### src/rtl/pack_host_pkg.sv
// Shared constants and types for the Pack host proxy: message geometry,
// default method IDs and the bit layout of the request and indication messages.
package pack_host_pkg;

   localparam int HDR_WIDTH     = 16;
   localparam int PAYLOAD_WIDTH = 128;
   localparam int MSG_WIDTH     = HDR_WIDTH + PAYLOAD_WIDTH;
   localparam int CNT_WIDTH     = 8;

   localparam logic [HDR_WIDTH-1:0] SAY_ID   = 16'd0;
   localparam logic [HDR_WIDTH-1:0] HEARD_ID = 16'd0;

   localparam int HDR_MSB = 143;
   localparam int HDR_LSB = 128;

   // request (say) layout; bits below SAY_SEQ_LSB are zero
   localparam int SAY_V_MSB   = 127;
   localparam int SAY_V_LSB   = 96;
   localparam int SAY_SEQ_MSB = 95;
   localparam int SAY_SEQ_LSB = 88;

   // indication (heard) layout; bits below IND_SEQ_LSB are ignored
   localparam int IND_V_MSB   = 127;
   localparam int IND_V_LSB   = 96;
   localparam int IND_WC_MSB  = 95;
   localparam int IND_WC_LSB  = 88;
   localparam int IND_RC_MSB  = 87;
   localparam int IND_RC_LSB  = 80;
   localparam int IND_SEQ_MSB = 79;
   localparam int IND_SEQ_LSB = 72;

   typedef struct packed {
      logic [31:0] v;
      logic [7:0]  write_count;
      logic [7:0]  read_count;
      logic [7:0]  seqno;
   } heard_t;

endpackage

### src/rtl/pack_host_proxy_stage.sv
// One-entry registered ENA/RDY slice; sustains one transfer per cycle when
// the consumer is ready and holds its entry stable while stalled.
module pack_host_stage #(
   parameter int W = 8
) (
   input  logic         clk_i,
   input  logic         rst_i,
   input  logic         in_ena_i,
   input  logic [W-1:0] in_data_i,
   output logic         in_rdy_o,
   output logic         out_ena_o,
   output logic [W-1:0] out_data_o,
   input  logic         out_rdy_i
);

   logic         full_q, full_d;
   logic [W-1:0] data_q, data_d;
   logic         in_fire, out_fire;

   assign in_rdy_o   = !full_q || out_rdy_i;
   assign in_fire    = in_ena_i && in_rdy_o;
   assign out_fire   = full_q && out_rdy_i;
   assign out_ena_o  = full_q;
   assign out_data_o = data_q;

   // a load in the same cycle as a drain keeps the stage full
   always_comb begin
      full_d = full_q;
      data_d = data_q;
      if (in_fire) begin
         full_d = 1'b1;
         data_d = in_data_i;
      end else if (out_fire) begin
         full_d = 1'b0;
      end
   end

   always_ff @(posedge clk_i) begin
      if (rst_i) begin
         full_q <= 1'b0;
         data_q <= '0;
      end else begin
         full_q <= full_d;
         data_q <= data_d;
      end
   end

endmodule

### src/rtl/pack_host_proxy.sv
// Host-side Pack proxy: packs say calls into request messages and unpacks
// indication messages into heard calls. Optional PACK_HOST_SEQCHK_EN adds seqErrCount.
module pack_host_proxy #(
   parameter int                    HDR_WIDTH     = pack_host_pkg::HDR_WIDTH,
   parameter int                    PAYLOAD_WIDTH = pack_host_pkg::PAYLOAD_WIDTH,
   parameter logic [HDR_WIDTH-1:0]  SAY_ID        = pack_host_pkg::SAY_ID,
   parameter logic [HDR_WIDTH-1:0]  HEARD_ID      = pack_host_pkg::HEARD_ID,
   parameter int                    CNT_WIDTH     = pack_host_pkg::CNT_WIDTH
) (
   input  logic                               CLK,
   input  logic                               RST,
   input  logic                               say__ENA,
   input  logic [31:0]                        say_v,
   input  logic [7:0]                         say_seqno,
   output logic                               say__RDY,
   output logic                               req_enq__ENA,
   output logic [HDR_WIDTH+PAYLOAD_WIDTH-1:0] req_enq_v,
   input  logic                               req_enq__RDY,
   input  logic                               ind_enq__ENA,
   input  logic [HDR_WIDTH+PAYLOAD_WIDTH-1:0] ind_enq_v,
   output logic                               ind_enq__RDY,
   output logic                               heard__ENA,
   output logic [31:0]                        heard_v,
   output logic [7:0]                         heard_writeCount,
   output logic [7:0]                         heard_readCount,
   output logic [7:0]                         heard_seqno,
   input  logic                               heard__RDY,
   output logic [CNT_WIDTH-1:0]               dropCount
`ifdef PACK_HOST_SEQCHK_EN
   ,
   output logic [CNT_WIDTH-1:0]               seqErrCount
`endif
);

   import pack_host_pkg::*;

   localparam int MSG_W = HDR_WIDTH + PAYLOAD_WIDTH;

   logic [MSG_W-1:0]     req_msg;
   heard_t               ind_fields, heard_q;
   logic                 hdr_hit, ind_fire;
   logic [CNT_WIDTH-1:0] drop_cnt_q, drop_cnt_d;
   logic                 unused_ind_bits;

   always_comb begin
      req_msg                          = '0;
      req_msg[HDR_MSB:HDR_LSB]         = SAY_ID;
      req_msg[SAY_V_MSB:SAY_V_LSB]     = say_v;
      req_msg[SAY_SEQ_MSB:SAY_SEQ_LSB] = say_seqno;
   end

   pack_host_stage #(.W(MSG_W)) u_req_stage (
      .clk_i      (CLK),
      .rst_i      (RST),
      .in_ena_i   (say__ENA),
      .in_data_i  (req_msg),
      .in_rdy_o   (say__RDY),
      .out_ena_o  (req_enq__ENA),
      .out_data_o (req_enq_v),
      .out_rdy_i  (req_enq__RDY)
   );

   assign ind_fields.v           = ind_enq_v[IND_V_MSB:IND_V_LSB];
   assign ind_fields.write_count = ind_enq_v[IND_WC_MSB:IND_WC_LSB];
   assign ind_fields.read_count  = ind_enq_v[IND_RC_MSB:IND_RC_LSB];
   assign ind_fields.seqno       = ind_enq_v[IND_SEQ_MSB:IND_SEQ_LSB];
   assign unused_ind_bits        = ^ind_enq_v[IND_SEQ_LSB-1:0];

   assign hdr_hit  = (ind_enq_v[HDR_MSB:HDR_LSB] == HEARD_ID);
   assign ind_fire = ind_enq__ENA && ind_enq__RDY;

   // unknown IDs are still accepted (RDY unaffected) but never loaded
   pack_host_stage #(.W($bits(heard_t))) u_ind_stage (
      .clk_i      (CLK),
      .rst_i      (RST),
      .in_ena_i   (ind_enq__ENA && hdr_hit),
      .in_data_i  (ind_fields),
      .in_rdy_o   (ind_enq__RDY),
      .out_ena_o  (heard__ENA),
      .out_data_o (heard_q),
      .out_rdy_i  (heard__RDY)
   );

   assign heard_v          = heard_q.v;
   assign heard_writeCount = heard_q.write_count;
   assign heard_readCount  = heard_q.read_count;
   assign heard_seqno      = heard_q.seqno;

   always_comb begin
      drop_cnt_d = drop_cnt_q;
      if (ind_fire && !hdr_hit && (drop_cnt_q != '1))
         drop_cnt_d = drop_cnt_q + CNT_WIDTH'(1);
   end

   always_ff @(posedge CLK) begin
      if (RST) drop_cnt_q <= '0;
      else     drop_cnt_q <= drop_cnt_d;
   end

   assign dropCount = drop_cnt_q;

`ifdef PACK_HOST_SEQCHK_EN
   logic [7:0]           exp_seq_q, exp_seq_d;
   logic [CNT_WIDTH-1:0] seq_err_q, seq_err_d;

   always_comb begin
      exp_seq_d = exp_seq_q;
      seq_err_d = seq_err_q;
      if (heard__ENA && heard__RDY) begin
         exp_seq_d = heard_seqno + 8'd1;
         if ((heard_seqno != exp_seq_q) && (seq_err_q != '1))
            seq_err_d = seq_err_q + CNT_WIDTH'(1);
      end
   end

   always_ff @(posedge CLK) begin
      if (RST) begin
         exp_seq_q <= '0;
         seq_err_q <= '0;
      end else begin
         exp_seq_q <= exp_seq_d;
         seq_err_q <= seq_err_d;
      end
   end

   assign seqErrCount = seq_err_q;
`endif

endmodule
### config.mk
export PLATFORM = ihp-sg13g2
export DESIGN_NAME = pack_host_proxy
export DESIGN_NICKNAME = d
export VERILOG_FILES = /design/src/rtl/pack_host_pkg.sv /design/src/rtl/pack_host_proxy_stage.sv /design/src/rtl/pack_host_proxy.sv
export SDC_FILE = /design/constraint.sdc
export NUM_CORES = 1
export LEC_CHECK = 0
export BUFFER_PORTS_ARGS = -buffer_cell sg13g2_buf_2
export CAP_MARGIN = 5
export CORE_MARGIN = 20
export CORE_UTILIZATION = 55
export DETAILED_ROUTE_END_ITERATION = 6
export PLACE_DENSITY_LB_ADDON = 0.3
export SLEW_MARGIN = 10
export SYNTH_ARGS = -nofsm -noshare
export SYNTH_HDL_FRONTEND = slang
export SYNTH_HIERARCHICAL = 1
export SYNTH_SLANG_ARGS = --single-unit
### constraint.sdc
create_clock -name CLK -period 2.45 [get_ports CLK]
set_clock_uncertainty 0.05 [all_clocks]
set_input_delay 0 -clock CLK [delete_from_list [all_inputs] [get_ports CLK]]
set_output_delay 0 -clock CLK [all_outputs]
set_load 0.03 [all_outputs]
---- After elaboration in Yosys (flattened, before gate mapping) ----
Cells that the tools add are included.
operators by class
  add/subtract/negate cells ............... 1
  equal/unequal tests ..................... 1
  muxes and demuxes ....................... 4
  reduce and logical (&&, ||, !) cells .... 16
operators with widths
  operator                                                       count
  16-bit zero test                                               1
  8-bit by 1-bit adder with 8-bit output, second input constant  1
  1-bit logical AND                                              8
  8-bit != test, second input constant                           1
  1-bit two-way mux                                              4
  2-bit nonzero test                                             2
  1-bit zero test                                                3
  1-bit logical OR                                               2
word-level totals
  flip-flop bits (word level) ............. 106
  bits of input ports ..................... 190
  output and inout port bits .............. 212

---- Longest topological paths before layout ----
Gate-level depths: netlist (run 1).
  word-level depth ........................ 5
  gate-level depth with buffers ........... 8
  mapped depth without buffers ............ 5

---- Hierarchy ----
Netlist (run 1), hierarchy kept.
by module, submodules not included
  module                          times used  cells each  area each (um2)  seq. area each (um2)
  pack_host_stage at u_req_stage  1           630         13096.3          7103.4
  pack_host_stage at u_ind_stage  1           249         5225.5           2792.4
  pack_host_proxy                 1           60          921.7            391.9

---- Least setup slack after synthesis (run 1) ----
Ideal clock, no wire load.
  path kind ............................... input-to-reg
  from .................................... input port ind_enq_v[138]
  to ...................................... register u_ind_stage.data_q[10], in the netlist u_ind_stage/out_data_o[10]
  library setup time ...................... 122 ps
  arrival ................................. 998 ps
  required time ........................... 2278 ps
  path slack .............................. 1280 ps
  stages .................................. 8
  cells stage by stage .................... nor4_1 and4_1 buf_2 and2_1 and2_2 buf_16 buf_16 mux2_1
on the way
  cells in the longest elaborated chain, start to end .. 3
ends and longest elaborated chain
  what                  RTL line                     text
  start, declared       pack_host_proxy.sv:20        input logic [HDR_WIDTH+PAYLOAD_WIDTH-1:0] ind_enq_v,
  16-bit zero test      pack_host_proxy.sv:69        assign hdr_hit = (ind_enq_v[HDR_MSB:HDR_LSB] == HEARD_ID);
  1-bit logical AND     pack_host_proxy.sv:76        .in_ena_i (ind_enq__ENA && hdr_hit),
  1-bit logical AND     pack_host_proxy_stage.sv:21  assign in_fire = in_ena_i && in_rdy_o;
  end signal, assigned  pack_host_proxy_stage.sv:44  data_q <= data_d;
  end, declared         pack_host_proxy_stage.sv:17  logic [W-1:0] data_q, data_d;
No other way between the ends.
A chain may end at the register's enable or synchronous reset.

---- Worst setup path in the final report (run 1) ----
  from .................................... register u_req_stage.full_q, in the netlist u_req_stage/out_ena_o
  to ...................................... register u_req_stage.data_q[102], in the netlist u_req_stage/out_data_o[102]
on the way
  cells in the longest elaborated chain, start to end .. 3
ends and longest elaborated chain
  what                    RTL line                     text
  start, declared         pack_host_proxy_stage.sv:16  logic full_q, full_d;
  start signal, assigned  pack_host_proxy_stage.sv:43  full_q <= full_d;
  1-bit zero test         pack_host_proxy_stage.sv:20  assign in_rdy_o = !full_q || out_rdy_i;
  1-bit logical OR        pack_host_proxy_stage.sv:20
  1-bit logical AND       pack_host_proxy_stage.sv:21
  end signal, assigned    pack_host_proxy_stage.sv:44
  end, declared           pack_host_proxy_stage.sv:17
No other way between the ends.

==> impl_metrics.env, run 1 <==
export IMPL_status="finished clean"
export IMPL_synth_largest_area_cell="dfrbpq_1"
export IMPL_hpwl_um=32000
export IMPL_cts_buffer_depth=3
export IMPL_p_seq_share_pct=56.3
export IMPL_root_buffer="buf_8"
export IMPL_die_area_um2=51600
export IMPL_grt_usage_pct=11.8
export IMPL_pwr_share_comb_pct=10.8
export IMPL_first_pass_iters=4
export IMPL_syn_inst=939
export IMPL_max_cap_violations=0
export IMPL_critPathMaxStageDelay_ns=0.26
export IMPL_wl_per_cell_um=26.9
export IMPL_drv_slew=0
export IMPL_crit_cells=6
export IMPL_portBuffers=329
export IMPL_postCtsSetupBuffers=0
export IMPL_initial_core_util_pct=56.8
export IMPL_crit_path_start_kind="flop"
export IMPL_vias=8688
export IMPL_drt_wl_total_um=46900
export IMPL_diodes=0
export IMPL_grt_start_max_net_pins=9
export IMPL_placed_cells=1611
export IMPL_nWellTaps=0
export IMPL_netlist_area_um2=19200
export IMPL_die_height_um=227
export IMPL_critPathMaxFanout=8
export IMPL_finalSetupTns_ns=0
export IMPL_place_area_um2=24100
export IMPL_cts_resized=0
export IMPL_clockPowerShare_pct=32.8
export IMPL_hold_violations=0
export IMPL_crit_end="u_req_stage/out_data_o[102]"
export IMPL_fin_crit_ns=1.57
export IMPL_path_class="reg2reg"
export IMPL_fillers=1215
export IMPL_synthTopCellsByArea="dfrbpq_1 53%, mux2_1 19%, nor2b_1 19%, buf_16 2.8%, buf_1 1.5%"
export IMPL_yosysMostFrequentCell="nor2b_1"
export IMPL_synth_common_cells="405 x nor2b_1, 210 x dfrbpq_1, 206 x mux2_1, 40 x buf_1, 12 x buf_16"
export IMPL_drv_fanout=0
export IMPL_fin_cells=1746
export IMPL_cp_required_ns=2.57
export IMPL_setup_viol=0
export IMPL_drive_above_1_share_pct=21.1
export IMPL_cts_tree="built"
export IMPL_crit_slowest_cell="buf_1"
export IMPL_globalplace_congestion=0.628
export IMPL_grt_pass1_vias=9193
export IMPL_r2r_end="u_req_stage/out_data_o[102]"
export IMPL_dieWidth_um=227
export IMPL_cts_hold_buffers_added=101
export IMPL_final_area_um2=27200
export IMPL_p_int_uw=7160
export IMPL_total_power_uw=8660
export IMPL_fin_nets=1936
export IMPL_swShare_pct=17.3
export IMPL_grt_overflow=0
export IMPL_crit_start="u_req_stage/out_ena_o"
export IMPL_seq_area_um2=10300
export IMPL_htreeDepth=2
export IMPL_ys_types=23
export IMPL_netSwitchingPower_uw=1500
export IMPL_antenna_found_initial=0
export IMPL_leakage_uw=0.655
export IMPL_worst_pin_slew_ns=0.293
export IMPL_antenna_left=0
export IMPL_clk_latency_ns=0.30
export IMPL_hold_path_class="in2reg"
export IMPL_critPathTopFamily="buffers and inverters"
export IMPL_coreArea_um2=33900
export IMPL_fin_crit_sh_pct=64.1
export IMPL_clkTransAtPathRegs_ns=0.03
export IMPL_grt_first_pass_wirelength_um=69200
export IMPL_r2r_start="u_req_stage/out_ena_o"
export IMPL_row_count=48
export IMPL_multi_input_area_um2=7810
export IMPL_cts_buffers=32
export IMPL_first_iter_violations=480
export IMPL_drc=0
export IMPL_yosysWarningCount=5
export IMPL_rsz0062_at_grt="no"
export IMPL_cp_common_cell="buf_1"
export IMPL_cp_end_kind="flop"
export IMPL_avgSynthCellArea_um2=20.5
export IMPL_ys_seq_elements=210
export IMPL_r2r_cells=6
export IMPL_synth_ff_type="dfrbpq_1"
export IMPL_netlist_area_leader_share_pct=53.5
export IMPL_slew_limit_headroom_pct=88.3
export IMPL_cellPowerDensity_nw_per_um2=318
export IMPL_yosysSeqAreaShare_pct=53.5
export IMPL_timing_fmax_ghz=0.637
export IMPL_ir_drop_v=0.00417
export IMPL_cts_sinks=210
export IMPL_ios=402
export IMPL_worstPathArrival_ns=1.69
export IMPL_reg2reg_slack_ns=0.88
export IMPL_avgViaCountPerCell=4.98
export IMPL_path_buf_inv=3
export IMPL_area_delta_synth_final_pct=41.4
export IMPL_path_cells="nand2b_2 > and2_1 > buf_1 > buf_1 > buf_1 > mux2_1"
## final cells by class
type                            count  area share, %
Multi-Input combinational cell    652           28.7
Timing Repair Buffer              532           19.8
Tie cell                          314           8.37
Sequential cell                   210           37.8
Clock buffer                       34           5.27
Inverter                            4         0.0800
## routing by layer
metal	GRT usage (%)	part of all wire, %	vias up	wire length, um
Metal4	0.565	3.7	0	1730
Metal3	16.6	40	259	18900
Metal5	0	0	-	0
Metal1	-	-	4523	-
Metal2	31.6	56	3906	26300
## power by group through the flow
| stage | registers (uW) | clock network, uW | logic [uW] |
|---|---|---|---|
| 2_1_floorplan | 5040 | 0 | 448 |
| 3_3_place_gp | 4910 | 0 | 783 |
| 3_5_place_dp | 4920 | 0 | 799 |
| 4_1_cts | 4880 | 2850 | 904 |
| 5_1_grt | 4890 | 2970 | 1000 |
| 6_report | 4880 | 2840 | 940 |
## worst register-to-register path, delay by kind of cell (launching register included)
| family | cells | stage delay, ns |
|---|---|---|
| DFF | 1 | 0.18 |
| muxes | 1 | 0.23 |
| and+or+nand+nor | 2 | 0.27 |
| buffers and inverters | 3 | 0.72 |
## per-stage QoR
stage	hold slack, ns	util (%)	setup slack [ns]
finish	0.0833	80.3	0.879
global route	0.0753	80.3	0.792
CTS	0.0418	80.3	0.932
detailed placement	0.133	71.2	0.709
global placement	0.126	71.2	0.734
floorplan	0.0533	-	1.28
## state kept, by name (all words and copies together), names as in the netlist
| signal | count |
|---|---|
| dropCount | 8 |
| u_ind_stage/out_data_o | 56 |
| u_req_stage/out_ena_o | 1 |
| u_req_stage/out_data_o | 144 |
| u_ind_stage/out_ena_o | 1 |
## placed cells by master (no fill, tap or decap), types with 5 or more instances in the layout
cell             n
buf_1          100
buf_16          29
buf_2          330
buf_8            5
dfrbpq_1       210
dlygate4sd3_1  101
mux2_1         206
nor2_1           7
nor2b_1        405
nor4_1          10
tiehi          210
tielo          104
## cells by family (layout without fill, tap and decap cells)
| logic type | after synthesis | count (layout) | synth area share, % |
|---|---|---|---|
| other | 4 | 314 | 0.151 |
| buffers and inverters | 73 | 570 | 5.79 |
| AO/OA/AOI/OAI | 4 | 4 | 0.189 |
| multiplexers | 206 | 206 | 19.4 |
| AND/OR/NAND/NOR | 442 | 442 | 21.0 |
| flip-flops | 210 | 210 | 53.5 |
## worst min path at each step
stage,startpoint,endpoint,slack [ns],cells after the start
floorplan,say__ENA,u_req_stage/out_ena_o,0.05,2
global placement,say__ENA,u_req_stage/out_ena_o,0.13,3
detailed placement,say__ENA,u_req_stage/out_ena_o,0.13,3
CTS,ind_enq_v[132],dropCount[7],0.04,5
global route,ind_enq_v[132],dropCount[7],0.08,5
finish,ind_enq_v[132],dropCount[7],0.08,5
Power figures use the tool's default switching activity.
==> run 2: changes to the inputs <==
--- a/config.mk
+++ b/config.mk
@@ -5,6 +5,7 @@
 export SDC_FILE = /design/constraint.sdc
 export NUM_CORES = 1
 export LEC_CHECK = 0
+export ABC_AREA = 1
 export BUFFER_PORTS_ARGS = -buffer_cell sg13g2_buf_2
 export CAP_MARGIN = 5
 export CORE_MARGIN = 20
==> constraint.sdc (replaced) <==
create_clock -name CLK -period 1.59 [get_ports CLK]
set_clock_uncertainty 0.05 [all_clocks]
set_input_delay 0 -clock CLK [delete_from_list [all_inputs] [get_ports CLK]]
set_output_delay 0 -clock CLK [all_outputs]
set_load 0.03 [all_outputs]
==> impl_metrics.env, run 2 <==
export IMPL_status="finished clean"
export IMPL_cts_tree="built"
export IMPL_path_cells="dlygate4sd3_1 > buf_2 > and3_1 > buf_1 > buf_1 > nand3_1 > dlygate4sd3_1 > nand2_1 > nor2b_1"
export IMPL_reg2reg_slack_ns=0.18
export IMPL_holdWs_ns=0.136
export IMPL_hpwl_um=36400
export IMPL_largest_reg_flops=144
export IMPL_initial_core_util_pct=56.8
export IMPL_path_class="in2reg"
export IMPL_drv_fanout=0
export IMPL_portBuffers=329
export IMPL_ir_drop_v=0.0197
export IMPL_root_buffer="buf_8"
export IMPL_r2r_cells=6
export IMPL_r2r_end="dropCount[4]"
export IMPL_avgSynthCellArea_um2=14.5
export IMPL_fin_crit_sh_pct=93.2
export IMPL_coreArea_um2=35300
export IMPL_syn_inst=1378
export IMPL_first_pass_iters=5
export IMPL_setup_viol=0
export IMPL_r2r_start="dropCount[2]"
export IMPL_cp_end_kind="flop"
export IMPL_grt_usage_pct=13.1
export IMPL_grt_pass1_vias=10900
export IMPL_slew_limit_headroom_pct=82.1
export IMPL_fin_nets=2394
export IMPL_worstPathArrival_ns=1.62
export IMPL_cts_buffer_depth=3
export IMPL_ys_seq_elements=210
export IMPL_final_cell_mix="334 x buf_2, 215 x nand2_1, 210 x inv_1, 210 x dfrbpq_1, 210 x tiehi"
export IMPL_clk_latency_ns=0.30
export IMPL_max_cap_violations=0
export IMPL_netlist_area_leader_share_pct=51.4
export IMPL_antenna_found_initial=3
export IMPL_synthTopCellsByArea="dfrbpq_1 51%, nand3_1 9.3%, nor2b_1 9.1%, nand2b_1 8.7%, nand2_1 7.8%"
export IMPL_netlist_area_um2=20000
export IMPL_drive_above_1_share_pct=17.8
export IMPL_fin_crit_ns=1.48
export IMPL_drt_wl_total_um=54200
export IMPL_hold_violations=0
export IMPL_htreeDepth=2
export IMPL_drv_slew=0
export IMPL_total_power_uw=13700
export IMPL_crit_path_start_kind="input pin"
export IMPL_layout_commonest_cell="buf_2"
export IMPL_yosysWarningCount=5
export IMPL_grt_overflow=0
export IMPL_die_area_um2=53300
export IMPL_worst_pin_slew_ns=0.448
export IMPL_nWellTaps=0
export IMPL_ys_types=25
export IMPL_cts_sinks=210
export IMPL_vias=11200
export IMPL_avgViaCountPerCell=5.10
export IMPL_synth_ff_type="dfrbpq_1"
export IMPL_busiest_layer="Metal2"
export IMPL_hold_path_class="in2reg"
export IMPL_place_area_um2=25300
export IMPL_row_count=49
export IMPL_yosysMostFrequentCell="nand2_1"
export IMPL_preCtsSetupSlack_ns=0.228
export IMPL_cp_required_ns=1.73
export IMPL_grt_metal4_usage_pct=0.814
export IMPL_ios=402
export IMPL_crit_end="u_ind_stage/out_data_o[25]"
export IMPL_grt_start_max_net_pins=9
export IMPL_first_iter_violations=980
export IMPL_crit_start="ind_enq__ENA"
export IMPL_synth_largest_area_cell="dfrbpq_1"
export IMPL_timing_fmax_ghz=0.675
export IMPL_dieWidth_um=231
export IMPL_critPathMaxStageDelay_ns=0.42
export IMPL_die_height_um=231
export IMPL_clkTransAtPathRegs_ns=0.03
export IMPL_fillers=1337
export IMPL_rsz0062_at_grt="no"
export IMPL_critPathMaxFanout=7
export IMPL_final_area_um2=28400
export IMPL_yosysSeqAreaShare_pct=51.4
export IMPL_fin_ws_ns=0.109
export IMPL_globalplace_congestion=0.624
export IMPL_leakage_uw=0.665
export IMPL_drc=0
export IMPL_wl_per_cell_um=24.6
export IMPL_grt_first_pass_wirelength_um=81400
export IMPL_area_delta_synth_final_pct=41.8
export IMPL_crit_slowest_cell="dlygate4sd3_1"
export IMPL_antenna_left=0
export IMPL_cts_resized=0
export IMPL_cellPowerDensity_nw_per_um2=481
export IMPL_grtUsagemetal2_pct=35.3
export IMPL_cts_buffers=32
export IMPL_grtUsagemetal3_pct=18.2
export IMPL_finalSetupTns_ns=0
export IMPL_synth_common_cells="215 x nand2_1, 210 x dfrbpq_1, 210 x inv_1, 206 x nand3_1, 200 x nor2b_1"
==> run 2: kinds of logic after synthesis <==
kind of cell / Yosys count / synth area share, %
AO/OA/AOI/OAI: 9 / 0.435
buffers and inverters: 300 / 11.0
XOR/XNOR: 4 / 0.290
AND/OR/NAND/NOR: 851 / 36.8
flip-flops: 210 / 51.4
other: 4 / 0.145
==> run 2: stage by stage <==
step,std cells,utilization (%)
floorplan,1688,-
global placement,2069,71.7
detailed placement,2069,71.7
CTS,2204,80.4
global route,2207,80.5
finish,2207,80.5
==> run 2: how the worst min path moves through the flow <==
stage / startpoint / end / slack, ns / cells past startpoint
detailed placement: RST / u_req_stage/out_ena_o / 0.14 / 2
global route: ind_enq_v[133] / u_ind_stage/out_ena_o / 0.16 / 7
global placement: RST / u_req_stage/out_ena_o / 0.14 / 2
CTS: ind_enq_v[135] / dropCount[5] / 0.10 / 8
finish: ind_enq_v[133] / dropCount[5] / 0.14 / 8
floorplan: RST / dropCount[2] / 0.003 / 1
==> run 2: final cells by class <==
cell class / count / area, um^2 / area share (%)
diodes: 3 / 16.3 / 0.0575
clock buffers: 34 / 1430 / 5.05
inverters: 210 / 1140 / 4.03
multi-input cells: 864 / 7520 / 26.5
flip-flops and latches: 210 / 10300 / 36.2
tie cells: 314 / 2280 / 8.02
repair buffers: 572 / 5720 / 20.1
==> run 2: per-layer routing <==
metal   vias up  routed length (um)
Metal5        -                  14
Metal4        4                3910
Metal3      582               21500
Metal2     5020               28800
Metal1     5642                   -
==> run 2: power breakdown <==
part	switching, uW	total, uW	internal [uW]
combinational	908	1660	753
sequential	106	7580	7470
clock	1560	4420	2860
==> run 2: repair_timing <==
action,CTS,global route
setup buffers,0,0
endpoints found under the hold margin,105,0
hold buffers,101,0
==> run 2: critical path: cells and delay by family <==
kind	cells	cell delay (ns)
simple gates	4	0.36
buf+inv	5	1.27
==> run 3: changes to the inputs <==
--- a/config.mk
+++ b/config.mk
@@ -9,11 +9,10 @@
 export BUFFER_PORTS_ARGS = -buffer_cell sg13g2_buf_2
 export CAP_MARGIN = 5
 export CORE_MARGIN = 20
-export CORE_UTILIZATION = 55
+export CORE_UTILIZATION = 39
 export DETAILED_ROUTE_END_ITERATION = 6
 export PLACE_DENSITY_LB_ADDON = 0.3
 export SLEW_MARGIN = 10
 export SYNTH_ARGS = -nofsm -noshare
 export SYNTH_HDL_FRONTEND = slang
-export SYNTH_HIERARCHICAL = 1
 export SYNTH_SLANG_ARGS = --single-unit
==> constraint.sdc (replaced) <==
create_clock -name CLK -period 1.3 [get_ports CLK]
set_clock_uncertainty 0.05 [all_clocks]
set_input_delay 0 -clock CLK [delete_from_list [all_inputs] [get_ports CLK]]
set_output_delay 0 -clock CLK [all_outputs]
set_load 0.03 [all_outputs]
==> impl_metrics.env, run 3 <==
export IMPL_die_area_um2=37400
export IMPL_synth_ff_type="dfrbpq_1"
export IMPL_fin_crit_ns=1.17
export IMPL_wl_metal4_um=732
export IMPL_postCtsSetupBuffers=0
export IMPL_largest_reg_flops=56
export IMPL_globalplace_congestion=0.577
export IMPL_wl_metal2_um=15500
export IMPL_syn_inst=604
export IMPL_portBuffers=225
export IMPL_antenna_found_initial=0
export IMPL_avgViaCountPerCell=4.55
export IMPL_drv_slew=0
export IMPL_fin_crit_sh_pct=90.4
export IMPL_cellPowerDensity_nw_per_um2=568
export IMPL_ys_seq_elements=106
export IMPL_finalSetupTns_ns=0
export IMPL_failed_checks="max-fanout violations"
export IMPL_drc=0
export IMPL_drt_wl_total_um=27400
export IMPL_crit_path_start_kind="flop"
export IMPL_antenna_left=0
export IMPL_layout_commonest_cell="buf_2"
export IMPL_dr_wl_metal3_um=11100
export IMPL_grt_usage_pct=9.61
export IMPL_setup_viol=0
export IMPL_hold_path_class="in2reg"
export IMPL_holdWs_ns=0.108
export IMPL_cp_end_kind="flop"
export IMPL_ir_drop_v=0.0310
export IMPL_drv_fanout=1
export IMPL_cp_common_cell="buf_1"
export IMPL_hold_violations=0
export IMPL_fillers=1070
export IMPL_cts_sinks=106
export IMPL_nWellTaps=0
export IMPL_final_cell_mix="234 x buf_2, 110 x inv_1, 106 x dfrbpq_1, 106 x tiehi, 105 x a21oi_1"
export IMPL_root_buffer="buf_8"
export IMPL_die_height_um=193
export IMPL_yosysSeqAreaShare_pct=56.7
export IMPL_cp_required_ns=1.42
export IMPL_timing_fmax_ghz=0.851
export IMPL_grt_start_max_net_pins=17
export IMPL_row_count=39
export IMPL_cts_buffer_depth=2
export IMPL_hpwl_um=19800
export IMPL_worstPathArrival_ns=1.30
export IMPL_synth_common_cells="122 x buf_1, 106 x dfrbpq_1, 105 x a21oi_1, 104 x inv_1, 96 x o21ai_1"
export IMPL_slew_limit_headroom_pct=91.3
export IMPL_grt_overflow=0
export IMPL_fin_nets=1267
export IMPL_clk_latency_ns=0.29
export IMPL_crit_slowest_cell="dfrbpq_1"
export IMPL_htreeDepth=4
export IMPL_clkTransAtPathRegs_ns=0.03
export IMPL_wl_per_cell_um=25.3
export IMPL_netlist_area_leader_share_pct=56.7
export IMPL_cts_buffers=17
export IMPL_cts_tree="built"
export IMPL_highest_layer="Metal5"
export IMPL_critPathMaxStageDelay_ns=0.18
export IMPL_path_cells="nand2b_1 > nand2_1 > nor2_2 > buf_8 > buf_1 > buf_1 > o21ai_1 > a21oi_1"
export IMPL_max_cap_violations=0
export IMPL_path_class="reg2reg"
export IMPL_grt_first_pass_wirelength_um=39100
export IMPL_first_pass_iters=4
export IMPL_synth_largest_area_cell="dfrbpq_1"
export IMPL_ys_types=23
export IMPL_initial_core_util_pct=40.6
export IMPL_yosysMostFrequentCell="buf_1"
export IMPL_drive_above_1_share_pct=24.7
export IMPL_netlist_area_um2=9160
export IMPL_first_iter_violations=217
export IMPL_vias=4923
export IMPL_yosysWarningCount=1
export IMPL_avgSynthCellArea_um2=15.2
export IMPL_coreArea_um2=22600
export IMPL_synthTopCellsByArea="dfrbpq_1 57%, a21oi_1 10%, buf_1 9.7%, o21ai_1 9.5%, inv_1 6.2%"
export IMPL_diodes=0
export IMPL_leakage_uw=0.621
export IMPL_worst_pin_slew_ns=0.219
export IMPL_area_delta_synth_final_pct=59.4
export IMPL_dieWidth_um=193
export IMPL_status="complete, but fails checks"
export IMPL_critPathMaxFanout=8
export IMPL_rsz0062_at_grt="no"
export IMPL_ios=402
export IMPL_grt_pass1_vias=5148
==> run 3: cell count changes in the layout (fill, tap and decap cells not counted), sizes merged, moves of 99 or more <==
| cell | delta |
|---|---|
| nand3 | -200 |
| dfrbpq | -104 |
| nand2 | -201 |
| inv | -99 |
| tiehi | -104 |
| nor2b | -200 |
| nand2b | -197 |
| buf | -206 |
==> run 3: path summary, 6_finish.rpt <==
kind	from	depth (start not counted)	slack, ns	end
max	u_ind_stage.out_ena_o	8	0.13	u_ind_stage.out_data_o[29]
min	ind_enq_v[136]	8	0.11	u_ind_stage.out_data_o[16]
max reg2reg	u_ind_stage.out_ena_o	8	0.13	u_ind_stage.out_data_o[29]
min reg2reg	u_req_stage.out_data_o[119]	2	0.23	u_req_stage.out_data_o[119]
==> run 3: per-layer routing <==
| layer | up-vias | global-route usage, % |
|---|---|---|
| Metal5 | - | 0 |
| Metal2 | 2151 | 24.9 |
| Metal1 | 2646 | - |
| Metal4 | 8 | 0.481 |
| Metal3 | 118 | 14.2 |
==> run 3: final cells by class <==
class	instances	area (um^2)	share of cell area, %
multi-input cells	254	2290	15.6
tie cells	210	1520	10.4
repair buffers	383	4250	29.1
clock buffers	17	749	5.13
flip-flops and latches	106	5190	35.5
clock inverters	6	32.7	0.224
inverters	105	573	3.92
==> run 3: power by group <==
group	total, uW	switching [uW]	internal (uW)
Combinational	949	570	379
Sequential	4560	33.5	4530
Clock	2780	925	1850
==> run 3: cells by family after synthesis <==
group,share of synthesized area (%)
buffers and inverters,18.2
AO/OA/AOI/OAI,20.1
flip-flops,56.7
AND/OR/NAND/NOR,4.41
XOR/XNOR,0.475
other,0.158
==> run 3: stage by stage <==
step           cell area [um^2]  setup WS [ns]  total power, uW  cells  util [%]
3_5_place_dp              12200          0.164             5300    957      54.0
2_1_floorplan             10700          0.123             5090    812         -
3_3_place_gp              12200          0.207             5290    956      53.9
5_1_grt                   14600         0.0154             8550   1081      64.7
4_1_cts                   14600          0.143             8300   1081      64.7
6_report                  14600          0.125             8290   1081      64.7
==> run 3: timing repair <==
item / in CTS / in global routing
hold endpoints to repair: 103 / 0
hold buffers: 101 / 0
gates resized for setup: 0 / 0
==> run 3: critical path: cells and delay by family (launching register included) <==
| family | cells | cell delay [ns] |
|---|---|---|
| buffers and inverters | 3 | 0.38 |
| AOI/OAI and AO/OA | 2 | 0.16 |
| and+or+nand+nor | 3 | 0.29 |
| DFF | 1 | 0.18 |
